`config.mk`:
```
export PLATFORM = asap7
export DESIGN_NAME = mem_stage
export DESIGN_NICKNAME = d
export VERILOG_FILES = /design/src/rtl/mem_stage.sv
export SDC_FILE = /design/constraint.sdc
export NUM_CORES = 1
export LEC_CHECK = 0
export BUFFER_PORTS_ARGS = -buffer_cell BUFx3_ASAP7_75t_R
export CORE_ASPECT_RATIO = 1.1
export CORE_MARGIN = 1
export CORE_UTILIZATION = 43
export CORNER = WC
export DETAILED_ROUTE_END_ITERATION = 10
export PLACE_DENSITY = 0.69
export REMOVE_ABC_BUFFERS = 1
export SYNTH_ARGS = -nofsm -noshare
export SYNTH_HDL_FRONTEND = slang
export SYNTH_SLANG_ARGS = --single-unit
```
`constraint.sdc`:
```
# times in ps, capacitances in fF
create_clock -name clk -period 753 [get_ports clk]
set_input_delay 75.3 -clock clk [delete_from_list [all_inputs] [get_ports clk]]
set_output_delay 75.3 -clock clk [all_outputs]
set_load 2 [all_outputs]
```
`src/rtl/mem_stage.sv`:
```
// Memory-access stage: single-outstanding Wishbone-style loads/stores and the MEM/WB register.
// Optional bus-ack watchdog is enabled by defining MEM_BUS_TIMEOUT_EN.
package mem_pkg;
  typedef enum logic [1:0] {
    W_BYTE = 2'b00,
    W_HALF = 2'b01,
    W_WORD = 2'b10
  } mem_width_t;

  typedef struct packed {
    logic        valid;
    logic [31:0] alu_result;
    logic [31:0] rs2_data;
    logic [4:0]  rd;
    logic        reg_write;
    logic        mem_read;
    logic        mem_write;
    mem_width_t  mem_width;
    logic        mem_unsigned;
  } ex_mem_reg_t;

  typedef struct packed {
    logic [31:0] wb_data;
    logic [4:0]  rd;
    logic        reg_write;
    logic        valid;
  } mem_wb_reg_t;
endpackage

module mem_stage
  import mem_pkg::*;
#(
  parameter int TIMEOUT_CYCLES = 255,
  parameter int CNT_W          = 8
) (
  input  logic        clk,
  input  logic        rst_n,
  input  logic        flush,
  input  ex_mem_reg_t ex_mem_reg,
  output mem_wb_reg_t mem_wb_reg,
  output logic        mem_stall,
  output logic        bus_cyc_o,
  output logic        bus_stb_o,
  output logic        bus_we_o,
  output logic [31:0] bus_adr_o,
  output logic [3:0]  bus_sel_o,
  output logic [31:0] bus_dat_o,
  input  logic [31:0] bus_dat_i,
  input  logic        bus_ack_i,
  output logic        mem_misaligned_o,
  output logic        mem_misaligned_store_o,
  output logic [31:0] mem_bad_addr_o,
  output logic        mem_bus_err_o
);

  if ((2 ** CNT_W) <= TIMEOUT_CYCLES) begin : g_bad_cnt_w
    $error("CNT_W too narrow for TIMEOUT_CYCLES");
  end

  typedef enum logic {S_IDLE, S_ACCESS} state_t;

  state_t      state, state_next;
  logic        flush_q;
  logic        timeout;
  logic [31:0] addr;
  logic        is_mem, access, misaligned;
  logic [3:0]  store_sel;
  logic [31:0] store_dat, load_data;
  logic [7:0]  lane_byte;
  logic [15:0] lane_half;

  assign addr       = ex_mem_reg.alu_result;
  assign is_mem     = ex_mem_reg.mem_read | ex_mem_reg.mem_write;
  assign access     = ex_mem_reg.valid & is_mem & ~flush;
  assign misaligned = ((ex_mem_reg.mem_width == W_HALF) & addr[0]) |
                      ((ex_mem_reg.mem_width == W_WORD) & (addr[1:0] != 2'b00));

  assign mem_misaligned_o       = (state == S_IDLE) & access & misaligned;
  assign mem_misaligned_store_o = mem_misaligned_o & ex_mem_reg.mem_write;
  assign mem_bad_addr_o         = mem_misaligned_o ? addr : 32'h0;

  assign lane_byte = bus_dat_i[{addr[1:0], 3'b000} +: 8];
  assign lane_half = addr[1] ? bus_dat_i[31:16] : bus_dat_i[15:0];

  // Store lane steering and load extraction share the same width decode.
  always_comb begin
    // NOTE: every combinational output gets a default first so no path infers a latch.
    store_sel = 4'hF;
    store_dat = ex_mem_reg.rs2_data;
    load_data = bus_dat_i;
    case (ex_mem_reg.mem_width)
      W_BYTE: begin
        store_sel = 4'b0001 << addr[1:0];
        store_dat = {4{ex_mem_reg.rs2_data[7:0]}};
        load_data = {{24{~ex_mem_reg.mem_unsigned & lane_byte[7]}}, lane_byte};
      end
      W_HALF: begin
        store_sel = addr[1] ? 4'b1100 : 4'b0011;
        store_dat = {2{ex_mem_reg.rs2_data[15:0]}};
        load_data = {{16{~ex_mem_reg.mem_unsigned & lane_half[15]}}, lane_half};
      end
      default: ;
    endcase
  end

  always_comb begin
    state_next = state;
    mem_stall  = 1'b0;
    case (state)
      S_IDLE: begin
        if (access && !misaligned) begin
          mem_stall  = 1'b1;
          state_next = S_ACCESS;
        end
      end
      S_ACCESS: begin
        if (bus_ack_i || timeout) state_next = S_IDLE;
        else                      mem_stall  = 1'b1;
      end
      default: state_next = S_IDLE;
    endcase
  end

  always_ff @(posedge clk or negedge rst_n) begin
    if (!rst_n) begin
      state      <= S_IDLE;
      flush_q    <= 1'b0;
      bus_cyc_o  <= 1'b0;
      bus_stb_o  <= 1'b0;
      bus_we_o   <= 1'b0;
      bus_adr_o  <= 32'h0;
      bus_sel_o  <= 4'h0;
      bus_dat_o  <= 32'h0;
      mem_wb_reg <= '0;
    end else begin
      // NOTE: sequential state uses non-blocking assignments so every register samples pre-edge values.
      state      <= state_next;
      mem_wb_reg <= '0;
      case (state)
        S_IDLE: begin
          flush_q <= 1'b0;
          if (access && !misaligned) begin
            bus_cyc_o <= 1'b1;
            bus_stb_o <= 1'b1;
            bus_we_o  <= ex_mem_reg.mem_write;
            bus_adr_o <= {addr[31:2], 2'b00};
            bus_sel_o <= ex_mem_reg.mem_write ? store_sel : 4'h0;
            bus_dat_o <= store_dat;
          end else if (ex_mem_reg.valid && !flush && !is_mem) begin
            mem_wb_reg <= '{wb_data: addr, rd: ex_mem_reg.rd,
                            reg_write: ex_mem_reg.reg_write, valid: 1'b1};
          end
        end
        S_ACCESS: begin
          if (flush) flush_q <= 1'b1;
          if (bus_ack_i || timeout) begin
            bus_cyc_o <= 1'b0;
            bus_stb_o <= 1'b0;
            bus_we_o  <= 1'b0;
            bus_sel_o <= 4'h0;
          end
          // A flush seen at any point during the access turns the completion into a bubble.
          if (bus_ack_i && !flush_q && !flush) begin
            mem_wb_reg <= '{wb_data: ex_mem_reg.mem_read ? load_data : addr,
                            rd: ex_mem_reg.rd, reg_write: ex_mem_reg.reg_write,
                            valid: 1'b1};
          end
        end
        default: ;
      endcase
    end
  end

`ifdef MEM_BUS_TIMEOUT_EN
  logic [CNT_W-1:0] cnt;
  logic             bus_err_q;

  assign timeout       = (state == S_ACCESS) & ~bus_ack_i &
                         (cnt == CNT_W'(TIMEOUT_CYCLES - 1));
  assign mem_bus_err_o = bus_err_q;

  always_ff @(posedge clk or negedge rst_n) begin
    if (!rst_n) begin
      cnt       <= '0;
      bus_err_q <= 1'b0;
    end else begin
      bus_err_q <= timeout;
      if (state != S_ACCESS)  cnt <= '0;
      else if (!bus_ack_i)    cnt <= cnt + CNT_W'(1);
    end
  end
`else
  assign timeout       = 1'b0;
  assign mem_bus_err_o = 1'b0;
`endif

endmodule
```
-- Word level (Yosys, flattened, before mapping)
Cells that the tools add are included.
- equal/unequal tests: 5
- shifts and indexed selects: 2
- mux-type cells: 25
- bitwise logic cells: 14
- reduce and logical (&&, ||, !) cells: 13
- operator list (operator ; count):
    $pmux W32 S2 ; 2
    $mux W39 ; 3
    $pmux W39 S2 ; 1
    $mux W32 ; 2
    $shiftx A32 B6 Y8 ; 1
    $mux W16 ; 1
    $mux W4 ; 4
    $pmux W4 S2 ; 2
    $and A1 B1 Y1 ; 9
    $pmux W1 S2 ; 4
    $mux W1 ; 6
    $logic_and A1 B1 Y1 ; 5
    $logic_not A1 Y1 ; 4
    $ne A2 B2 Y1 const B ; 2
    $reduce_and A2 Y1 ; 2
    $shl A1 B2 Y4 const A ; 1
    $not A1 Y1 ; 3
    $eq A2 B1 Y1 const B ; 1
    $eq A2 B2 Y1 const B ; 1
    $logic_not A2 Y1 ; 1
    $ne A2 B1 Y1 const B ; 1
    $or A1 B1 Y1 ; 2
    $reduce_bool A2 Y1 ; 1
- register bits after elaboration: 109
- bits of input ports: 112

-- Longest topological paths before layout
Gate-level depths: netlist (run 1).
- depth in word-level cells: 7
- gate-level depth with buffers: 8
- depth with buffers taken out: 5

-- Worst setup path after synthesis (run 1)
No wires, ideal clock.
- kind: input -> output
- start: input ex_mem_reg[1] in the netlist's numbering
- end: output mem_bad_addr_o[10]
- data arrival time: 345.6 ps
- data required time: 677.7 ps
- path slack: 332.1 ps
- stages on the path: 7
- buffers on the path: 3
- cell sequence: BUFx6f -> INVx2 -> OA211x2 -> OA211x2 -> BUFx2 -> BUFx2 -> AND2x2
- longest elaborated chain between the ends: 5
- elaborated cells between the ends (all ways): 7
- RTL lines (item ; line ; RTL):
    from (decl) ; 39 ; input ex_mem_reg_t ex_mem_reg,
    $eq A2 B1 Y1 / $eq A2 B2 Y1 (equally long branches) ; 75, 76 ;
    $and A1 B1 Y1, on equally long branches ; 75, 76 ;
    $or A1 B1 Y1 * ; 75 ; assign misaligned = ((ex_mem_reg.mem_width == W_HALF) & addr[0]) |
    $and A1 B1 Y1 * ; 78 ; assign mem_misaligned_o = (state == S_IDLE) & access & misaligned;
    $mux W32 * ; 80 ; assign mem_bad_addr_o = mem_misaligned_o ? addr : 32'h0;
    to (decl) ; 52 ; output logic [31:0] mem_bad_addr_o,
Mark *: on every way between the ends. The rest lies on a longest branch, timed or not.

-- Worst setup path in the final report (run 1)
- start: register state
- end: output mem_stall
- longest elaborated chain between the ends: 2
- RTL lines (item ; line ; RTL):
    from (decl) ; 62 ; state_t state, state_next;
    from (signal assigned) ; 137 ; state <= state_next;
    $not A1 Y1 (no line) ; - ;
    $pmux W1 S2 * ; 109 ; case (state)
    to (decl) ; 41 ; output logic mem_stall,
Marks and branches as above.

==> metrics.md, run 1 <==
| Metric | Value |
|---|---|
| Post-DP Area | `114 um2` |
| Pwr dens | `between 2000 and 3000 nW/um2` |
| Cell area after layout | `117 um2` |
| Compound-Gate Fraction of Synth Area | `24.1%` |
| Max reg flops | `39` |
| Area grow syn2layout | `32.7%` |
| Worst hold-check path type | `in -> reg` |
| Syn_area_per_cell | `approximately 0.13 um2` |
| Share of layout cells above drive strength 1 | `between 40% and 50%` |
| First-pass GRT wire length | `between 3000 and 4000 um` |
| Die X | `around 16 um` |
| Remaining antenna violation count | `0` |
| Core box area | `around 200 um2` |
| Area share of the largest cell type after synthesis | `about 47%` |
| CTS Root Cell | `BUFx4` |
| DR vias/cell | `6.52` |
| Crit end category | `output pin` |
| Post-Syn Instances | `approximately 670` |
| Top post-synthesis cells by area | `DFFASRHQNx1 47%, AND2x2 9.9%, AO21x1 8.7%, INVx1 6.1%, BUFx2 4.0%` |
| Via count | `~7300` |
| Slowest CP cell | `DFFASRHQNx1` |
| Final Hold Fails | `0` |
| Finished Layout Cells | `roughly 1100` |
| Final #Nets | `about 1100` |
| Adder-Cell Fraction of Synth Area | `0%` |
| Fmax | `roughly 1600 MHz` |
| Power after layout | `roughly 0.35 mW` |
| Final Worst Setup Slack | `137 ps` |
| Initial core utilization | `between 40% and 50%` |
| Max-capacitance violation count | `0` |
| Simple-gate area share of the yosys netlist | `between 10% and 20%` |
| Filler cell count | `~1100` |
| Register area | `roughly 41 um2` |
| Die H | `17.0 um` |
| Area occupied by multi-input gates | `36.0 um2` |
| Final Skew | `~6.4 ps` |
| Library cells used by synthesis | `27` |
| Seq/Total Area, Yosys | `a little under half` |
| Critical Path AT | `541 ps` |
| CTS hold repair buffers | `11` |
| Most area-hungry cell type in the Yosys netlist | `DFFASRHQNx1` |
| Worst-Margin Slew | `approximately 210 ps` |
| Crit Path Category | `reg -> out` |
| YS warnings | `1` |
| Final HPWL DP | `1740 um` |
| Initial drt markers | `between 150 and 200` |
| Diode count | `0` |
| Routed Wire Length | `2380 um` |
| Total track usage | `a little over a tenth` |
| Largest net degree at the start of global routing | `64` |
| Pre-CTS setup slack | `155 ps` |
| Vias in the first global route | `~6600` |
| P_leak | `roughly 1400 nW` |
| Final setup viols | `0` |
| Time the worst path needs with I/O delays and setup | `a little over 600 ps` |
| Die ar. | `~270 um2` |
| Most used cell, CP | `BUFx3` |
| WP buf/inv | `2` |
| WL per Instance | `about 2.1 um` |
| Worst vdd ir | `897 uV` |
| CTS tree | `done` |
| H-tree levels | `3` |
| Hold_ws | `just over 6 ps` |
| Worst-path fanout max | `48` |
| Slew headroom | `34.4%` |
| Post-CTS Setup Bufs | `0` |
| #FFs+latches synth | `109` |
| Required @ worst endpoint | `678 ps` |
| PostCTS Resize Cnt | `0` |
| Mapped cell area | `88.3 um2` |
| Top Ports | `258` |
| CP peak stage delay | `between 100 and 150 ps` |
| Largest family of logic cells by synthesized area | `compound AO/OA/AOI/OAI gates` |
| Cells after DPL | `approximately 1100` |
| Row count | `55` |
| Final core utilization | `between 50% and 60%` |
| Setup Total Neg Slack | `0 ps` |
| Clk slew on worst S/H paths | `48 ps` |
| Drt drc | `0` |
| Drt pass-1 iters | `4` |
| CTS Buf Count | `9` |
| Kind of cell adding the most delay to the critical path | `flip-flops` |
| Clk buf depth | `2` |
| Worst-skew pair later-pin latency | `approximately 98 ps` |
| CP cell instances | `NAND2x1 > OR3x1 > NOR3x1 > BUFx3 > AO21x1 > BUFx3` |
| Grt ovf | `0` |
| Post-synthesis xor/xnor area fraction | `0%` |
| Fin crit share | `81.8%` |
| TritonCTS Sinks | `roughly 110` |
| IO Port Bufs | `approximately 250` |
| Final slew viol count | `0` |
| RSZ-0062 raised after global routing | `false` |
| Outcome | `completed` |
| Startpoint Class | `register` |
| Final RePlAce weighted congestion | `0.557` |
[area by class of cell]
type	count	share of cell area (%)
well taps	110	2.74
multi-input cells	366	30.7
repair buffers	278	20.6
clock buffers	11	0.996
flip-flops and latches	109	35.3
clock inverters	5	0.784
inverters	125	4.69
tie cells	112	4.18
[synth_stat cells]
cell / n
AND4x1: 5
BUFx2: 49
AO32x1: 17
DFFASRHQNx1: 109
OR2x2: 14
NOR2x1: 2
INVx1: 123
NAND2x1: 20
AND2x2: 100
OA21x2: 23
AO22x1: 16
AO211x2: 2
INVx2: 2
OA22x2: 1
AO21x1: 88
AO221x1: 2
BUFx6f: 7
OA211x2: 27
AND3x1: 13
OR3x1: 11
BUFx3: 9
TIELOx1: 1
AO222x2: 6
NOR3x1: 1
AOI21x1: 17
TIEHIx1: 1
AO21x2: 1
[power breakdown]
part / internal (mW) / switching, mW
clock: 0.0250 / 0.0469
combinational: 0.0668 / 0.0637
sequential: 0.132 / 0.00950
total: 0.224 / 0.120
[path summary, 6_finish.rpt]
path	startpoint	to	slack, ps	cells after the start
worst max-delay path	state	mem_stall	137	6
worst min-delay path	ex_mem_reg[51]	mem_wb_reg[15]	6	2
worst max register to register	state	bus_dat_o[8]	250	6
worst min register to register	bus_dat_o[8]	bus_dat_o[8]	83	1
max in group asynchronous	rst_n	bus_sel_o[1]	553	3
min in group asynchronous	rst_n	mem_wb_reg[2]	12	2
[cell families (layout without fill, tap and decap cells)]
logic type	after synthesis	after routing
compound gates	200	200
other cells	2	112
simple gates	166	166
flops	109	109
buf+inv	190	419
[cell usage in the layout, fill, tap and decap left out, types with 2 or more instances in the layout]
cell	instances
NAND2x1	20
AO21x1	87
DFFASRHQNx1	109
TIEHIx1	109
AND3x1	13
OR3x1	11
OA21x2	23
BUFx5	3
INVx1	123
AO22x1	16
AO32x1	17
BUFx4	9
TIELOx1	3
OA211x2	27
AO222x2	6
CKINVDCx5p33	2
AND2x2	100
BUFx3	254
AOI21x1	17
BUFx2	22
INVx2	2
AO21x2	2
OR2x2	14
AO221x1	2
AO211x2	2
NOR2x1	2
AND4x1	5
[worst reg2reg max path, delay by kind of cell (launching register included)]
| kind | cells | stage delay (ps) |
|---|---|---|
| simple gates | 3 | 121 |
| compound gates | 2 | 131 |
| buf+inv | 1 | 74 |
| flops | 1 | 147 |
[layer usage]
| metal | up-vias | wire [um] | global-route usage [%] |
|---|---|---|---|
| M3 | 542 | 1060 | 19.8 |
| M2 | 3910 | 864 | 23.9 |
| M6 | 0 | 0 | 0 |
| M5 | 0 | 120 | 3.65 |
| M1 | 2705 | - | - |
| M7 | - | 0 | 0 |
| M4 | 116 | 332 | 5.36 |
Power figures use the tool's default switching activity.
==> run 2, diff against run 1 <==
--- a/config.mk
+++ b/config.mk
@@ -11,7 +11,7 @@
 export CORE_UTILIZATION = 43
 export CORNER = WC
 export DETAILED_ROUTE_END_ITERATION = 10
-export PLACE_DENSITY = 0.69
+export PLACE_DENSITY = 0.72
 export REMOVE_ABC_BUFFERS = 1
 export SYNTH_ARGS = -nofsm -noshare
 export SYNTH_HDL_FRONTEND = slang
==> constraint.sdc (replaced) <==
# times in ps, capacitances in fF
create_clock -name clk -period 560 [get_ports clk]
set_input_delay 56 -clock clk [delete_from_list [all_inputs] [get_ports clk]]
set_output_delay 56 -clock clk [all_outputs]
set_load 2 [all_outputs]
==> run 2 against run 1 <==
Wire length increased by 2.4%. Global-route usage increased by 0.22 points. Non-clock buffer count increased by 38. Design area increased by 2.5%. Count of clock-buffer cells in the layout unchanged. Die area unchanged. Clock power increased by 40%. Sequential share of layout area decreased by 0.86 points. Sequential cell count unchanged. Total power increased by 37%. Combinational power increased by 38%. Critical endpoint unchanged. Largest power group unchanged.
==> metrics.md, run 2 (same netlist as run 1, synthesis figures left out) <==
| Metric | Value |
|---|---|
| Initial core utilization | `43.7% (unchanged)` |
| Pwr dens | `3940 nW/um2 (+34%)` |
| Max-capacitance violation count | `0 (unchanged)` |
| RSZ-0062 raised after global routing | `false` |
| Clk buf depth | `2 (unchanged)` |
| Comb power frac | `38.4% (+0.3 points)` |
| Critical Path AT | `462 ps (-79 ps)` |
| Cell area after layout | `120 um2 (+2.5%)` |
| GR Util M4 | `4.90% (-0.46 points)` |
| DR vias/cell | `6.48 (-0.49%)` |
| Share of layout cells above drive strength 1 | `48.8% (+2.0 points)` |
| Slew headroom | `27.0% (-7.4 points)` |
| Max reg flops | `39 (unchanged)` |
| Total track usage | `10.9% (+0.22 points)` |
| Fin crit share | `92.5%` |
| Final slew viol count | `0 (unchanged)` |
| Fmax | `a little under 2000 MHz` |
| Hold path start | `ex_mem_reg[61]` |
| Crit end category | `output pin` |
| Worst-skew pair later-pin latency | `98 ps (about the same)` |
| M2 Use GR | `23.9% (-0.072 points)` |
| Time the worst path needs with I/O delays and setup | `518 ps` |
| Top Ports | `258 (unchanged)` |
| Power after layout | `0.473 mW (+37%)` |
| CP peak stage delay | `111 ps (-33 ps)` |
| Worst-Margin Slew | `234 ps (+23.7 ps)` |
| CTS tree | `done` |
| Final HPWL DP | `1790 um (+2.8%)` |
| Final RePlAce weighted congestion | `0.571 (+2.5%)` |
| Vias in the first global route | `6852 (+3.2%)` |
| Largest net degree at the start of global routing | `69 (+7.8%)` |
| Final #Nets | `1152 (+3.5%)` |
| CP cell instances | `NAND2x1 > OR3x1 > NOR3x1 > BUFx5 > AO21x1 > BUFx3` |
| Outcome | `completed` |
| Core box area | `202 um2 (unchanged)` |
| CTS Buf Count | `9 (unchanged)` |
| Die H | `17.0 um (unchanged)` |
| R2R depth | `7 (+1)` |
| Top Usage Layer GRT | `M2` |
| Grt ovf | `0 (unchanged)` |
| Final setup viols | `0 (unchanged)` |
| Via count | `7490 (+3.0%)` |
| Switching pwr | `0.163 mW (+36%)` |
| Die X | `15.7 um (unchanged)` |
| Routed Wire Length | `2440 um (+2.4%)` |
| CTS Root Cell | `BUFx4` |
| Worst hold-check path type | `in -> reg` |
| Drt pass-1 iters | `4 (unchanged)` |
| Reg power frac | `40.2% (-0.9 points)` |
| Worst vdd ir | `1380 uV (+53%)` |
| Required @ worst endpoint | `504 ps (-174 ps)` |
| Clock power frac | `21.4% (+0.6 points)` |
| Die ar. | `267 um2 (unchanged)` |
| Initial drt markers | `133 (-29%)` |
| Commonest non-fill, non-tap cell in the layout | `BUFx3` |
| IO Port Bufs | `254 (unchanged)` |
| Worst Setup SP | `state` |
| WL per Instance | `2.11 um (-1.0%)` |
| Worst Hold Depth | `3 (+1)` |
| First-pass GRT wire length | `3630 um (+2.2%)` |
| Final Hold Fails | `0 (unchanged)` |
| Drt drc | `0 (unchanged)` |
| Sw frac | `34.5% (-0.23 points)` |
| Clk slew on worst S/H paths | `47 ps (about the same)` |
| Reg2Reg Launch Point | `state` |
| H-tree levels | `3 (unchanged)` |
| Row count | `55 (unchanged)` |
| Final Skew | `5.80 ps (-0.584 ps)` |
| P_leak | `1440 nW (+3.5%)` |
| Cell internal pwr | `0.308 mW (+38%)` |
| Diode count | `0 (unchanged)` |
| Startpoint Class | `register` |
| Area grow syn2layout | `36.0%` |
| Crit Path Category | `reg -> out` |
| Most frequent cells in the layout | `255 x BUFx3, 123 x INVx1, 109 x DFFASRHQNx1, 109 x TIEHIx1, 100 x AND2x2` |
| Remaining antenna violation count | `0 (unchanged)` |
| M3 Resource Use GR | `21.3% (+1.5 points)` |
| TritonCTS Sinks | `109 (unchanged)` |
| Worst-path fanout max | `48 (unchanged)` |
| Post-DP Area | `114 um2 (+0.36%)` |
| Slowest CP cell | `DFFASRHQNx1` |
==> run 2: final cells by class <==
type / count / area, um2
Fill cell: 1103 / 82.1
Sequential cell: 109 / 41.3
Multi-Input combinational cell: 367 / 36.1
Timing Repair Buffer: 316 / 27.0
Inverter: 125 / 5.50
Tie cell: 112 / 4.90
Tap cell: 110 / 3.21
Clock buffer: 11 / 1.30
Clock inverter: 5 / 0.700
==> run 2: power by group through the flow <==
stage                     clock [mW]  combinational (mW)  sequential (mW)
after floorplan                    0              0.0944            0.193
after global placement             0               0.176            0.195
after detailed placement           0               0.177            0.195
after CTS                      0.102               0.181            0.190
after global routing           0.107               0.191            0.192
final                          0.101               0.182            0.190
==> run 2: timing repair <==
action | in CTS | in global routing
gates resized for setup | 0 | 0
setup buffers | 1 | 0
hold buffers | 37 | 14
setup endpoints to repair | 34 | 0
hold endpoints to repair | 98 | 15
==> run 2: routing by layer <==
layer | part of all wire, % | routed length [um]
M2 | 35 | 851
M3 | 46 | 1120
M4 | 14 | 348
M5 | 4.5 | 110
M6 | 0 | 0
M7 | 0 | 0
==> run 2: path summary, 6_finish.rpt <==
| path | endpoint | slack, ps |
|---|---|---|
| max | mem_stall | 42 |
| min | mem_wb_reg[25] | 5 |
| max reg2reg | mem_wb_reg[32] | 92 |
| min reg2reg | flush_q | 83 |
| max in group asynchronous | bus_adr_o[14] | 384 |
| min in group asynchronous | mem_wb_reg[5] | 18 |
==> run 2: worst max-delay path, delay by kind of cell, from the launching register on <==
family | cells | cell delay (ps)
flip-flops | 1 | 111
AND/OR/NAND/NOR | 3 | 99
buffers and inverters | 2 | 99
AO/OA/AOI/OAI | 1 | 52
==> run 2: per-stage QoR <==
| step | setup TNS (ps) | setup WS (ps) | std cells | hold WS (ps) | util [%] |
|---|---|---|---|---|---|
| finish | 0 | 42.1 | 1155 | 5.04 | 59.4 |
| global route | 0 | 18.7 | 1155 | 0.0243 | 59.4 |
| CTS | 0 | 35.7 | 1141 | 0.136 | 58.9 |
| detailed placement | 0 | 61.3 | 1086 | 84.4 | 56.5 |
| global placement | 0 | 67.5 | 1086 | 83.4 | 56.5 |
| floorplan | -3195 | -110 | 712 | 27.8 | - |
==> run 3, diff against run 2 <==
==> constraint.sdc (replaced) <==
# times in ps, capacitances in fF
create_clock -name clk -period 460 [get_ports clk]
set_input_delay 46 -clock clk [delete_from_list [all_inputs] [get_ports clk]]
set_output_delay 46 -clock clk [all_outputs]
set_load 2 [all_outputs]
==> run 3 against run 2 <==
The flow now finishes with violations (setup timing). Total power increased by 24%. First-iteration DRC count increased by 24%. Clock power increased by 19%. Wire length increased by 7.6%. Register-to-register slack got worse by 81 ps. Sequential power increased by 22%. Critical path type unchanged.
==> metrics.md, run 3 (same netlist as run 1, synthesis figures left out) <==
| Metric | Value |
|---|---|
| Outcome | `complete, but fails checks` |
| Failing checks | `setup timing` |
| Share of layout cells above drive strength 1 | `52.7% (+3.9 points)` |
| Die ar. | `267 um2 (unchanged)` |
| Crit Path Category | `reg -> out` |
| Row count | `55 (unchanged)` |
| Cell area after layout | `127 um2 (+5.7%)` |
| Reg2Reg Launch Point | `state` |
| Area grow syn2layout | `43.8%` |
| Final slew viol count | `0 (unchanged)` |
| Routed Wire Length | `2620 um (+7.6%)` |
| Final Worst Setup Slack | `-19.3 ps (-61.4 ps)` |
| Initial drt markers | `165 (+24%)` |
| Cells after DPL | `1095 (+0.83%)` |
| Final setup viols | `25 (+25)` |
| Worst-Margin Slew | `250 ps (+16.6 ps)` |
| Via count | `7972 (+6.4%)` |
| Max-capacitance violation count | `0 (unchanged)` |
| Top Ports | `258 (unchanged)` |
| Clk buf depth | `2 (unchanged)` |
| Final Hold Fails | `0 (unchanged)` |
| Die H | `17.0 um (unchanged)` |
| Post-DP Area | `115 um2 (+0.77%)` |
| Diode count | `0 (unchanged)` |
| Required @ worst endpoint | `414 ps (-90 ps)` |
| Filler cell count | `1097 (-0.54%)` |
| Slew headroom | `21.8% (-5.2 points)` |
| Most frequent cells in the layout | `257 x BUFx3, 129 x BUFx2, 123 x INVx1` |
| Final HPWL DP | `1830 um (+2.1%)` |
| Startpoint Class | `register` |
| Drt drc | `0 (unchanged)` |
| Finished Layout Cells | `1238 (+7.2%)` |
| Final #Nets | `1235 (+7.2%)` |
| Worst hold-check path type | `in -> reg` |
| Critical Path AT | `433 ps (-29 ps)` |
| CTS Buf Count | `9 (unchanged)` |
| Remaining antenna violation count | `0 (unchanged)` |
| First-pass GRT wire length | `3910 um (+7.6%)` |
| Core box area | `202 um2 (unchanged)` |
| TritonCTS Sinks | `109 (unchanged)` |
| Fmax | `approximately 2100 MHz` |
| WL per Instance | `2.12 um (+0.38%)` |
| Hold path start | `bus_dat_i[24]` |
| Final RePlAce weighted congestion | `0.571 (about the same)` |
| Worst Hold Depth | `3 (unchanged)` |
| Grt ovf | `0 (unchanged)` |
| DR vias/cell | `6.44 (-0.70%)` |
| Final core utilization | `62.8% (+3.4 points)` |
| Worst vdd ir | `1540 uV (+12%)` |
| Worst-skew pair later-pin latency | `98 ps (about the same)` |
| Commonest non-fill, non-tap cell in the layout | `BUFx3` |
| RSZ-0062 raised after global routing | `true` |
| Fin crit share | `104%` |
| Worst-path fanout max | `10 (-79%)` |
| Worst Setup SP | `state` |
| Initial core utilization | `43.7% (unchanged)` |
| Pwr dens | `4610 nW/um2 (+17%)` |
| Vias in the first global route | `7294 (+6.5%)` |
| H-tree levels | `3 (unchanged)` |
| Die X | `15.7 um (unchanged)` |
| Final Skew | `6.40 ps (+0.595 ps)` |
| Clk slew on worst S/H paths | `49 ps (+2 ps)` |
| R2R depth | `8 (+1)` |
| P_leak | `1580 nW (+9.7%)` |
| CTS Root Cell | `BUFx4` |
| IO Port Bufs | `254 (unchanged)` |
| Total track usage | `11.7% (+0.87 points)` |
| Crit end category | `output pin` |
| Time the worst path needs with I/O delays and setup | `~480 ps` |
| Drt pass-1 iters | `4 (unchanged)` |
| CTS tree | `done` |
| Largest net degree at the start of global routing | `79 (+14%)` |
| Max reg flops | `39 (unchanged)` |
==> run 3: cell types whose count changed in the layout (fill, tap and decap cells not counted), sizes merged <==
cell	before	now
BUF	327	408
OA211	28	30
==> run 3: where the power goes <==
part / internal (mW) / leakage [nW] / switching [mW]
clock network: 0.0413 / 28.2 / 0.0786
logic: 0.121 / 1320 / 0.111
registers: 0.216 / 238 / 0.0152
total: 0.378 / 1580 / 0.205
==> run 3: worst max-delay path, cell delays in order, from the launching register on <==
cell	delay [ps]
DFFASRHQNx1	117
AND3x2	50
OA211x2	66
BUFx6f	36
AND2x2	33
BUFx3	30
==> run 3: metrics by stage <==
stage	power [mW]	setup slack, ps	TNS (ps)	hold slack [ps]
final	0.585	-19.3	-345	4.62
after global routing	0.605	-32.7	-774	0.0398
after CTS	0.583	-16.1	-328	0.205
after detailed placement	0.454	5.99	0	79.1
after global placement	0.452	10.6	0	78.7
after floorplan	0.350	-210	-10477	17.8
==> run 3: metal layers <==
| metal | up-vias | GRT usage, % | part of all wire (%) | wire length, um |
|---|---|---|---|---|
| M3 | 664 | 23.0 | 47 | 1230 |
| M5 | 2 | 3.73 | 4.4 | 114 |
| M7 | - | 0 | 0 | 0 |
| M1 | 2958 | - | - | - |
| M4 | 119 | 4.86 | 14 | 378 |
| M2 | 4229 | 26.2 | 34 | 896 |
| M6 | 0 | 0 | 0 | 0 |
==> run 3: path summary, 6_finish.rpt <==
check,to,slack (ps)
max in group asynchronous,bus_dat_o[2],283
min reg2reg,flush_q,83
max reg2reg,mem_wb_reg[33],12
min,mem_wb_reg[31],5
min in group asynchronous,mem_wb_reg[0],17
max,mem_bad_addr_o[12],-19
==> run 3: final cells by class <==
class	count	area [um2]	area share, %
Multi-Input combinational cell	369	36.4	28.7
Tie cell	112	4.90	3.86
Tap cell	110	3.21	2.53
Clock buffer	11	1.17	0.919
Sequential cell	109	41.3	32.6
Timing Repair Buffer	397	33.6	26.5
Clock inverter	5	0.744	0.586
Inverter	125	5.50	4.33
==> run 3: what timing repair did <==
item / CTS / global route
setup buffers: 10 / 1
setup endpoints to repair: 35 / 70
pin swaps: 6 / 1
endpoints found under the hold margin: 174 / 21
hold buffers: 93 / 18
gates resized for setup: 5 / 8
gates cloned: 5 / 0
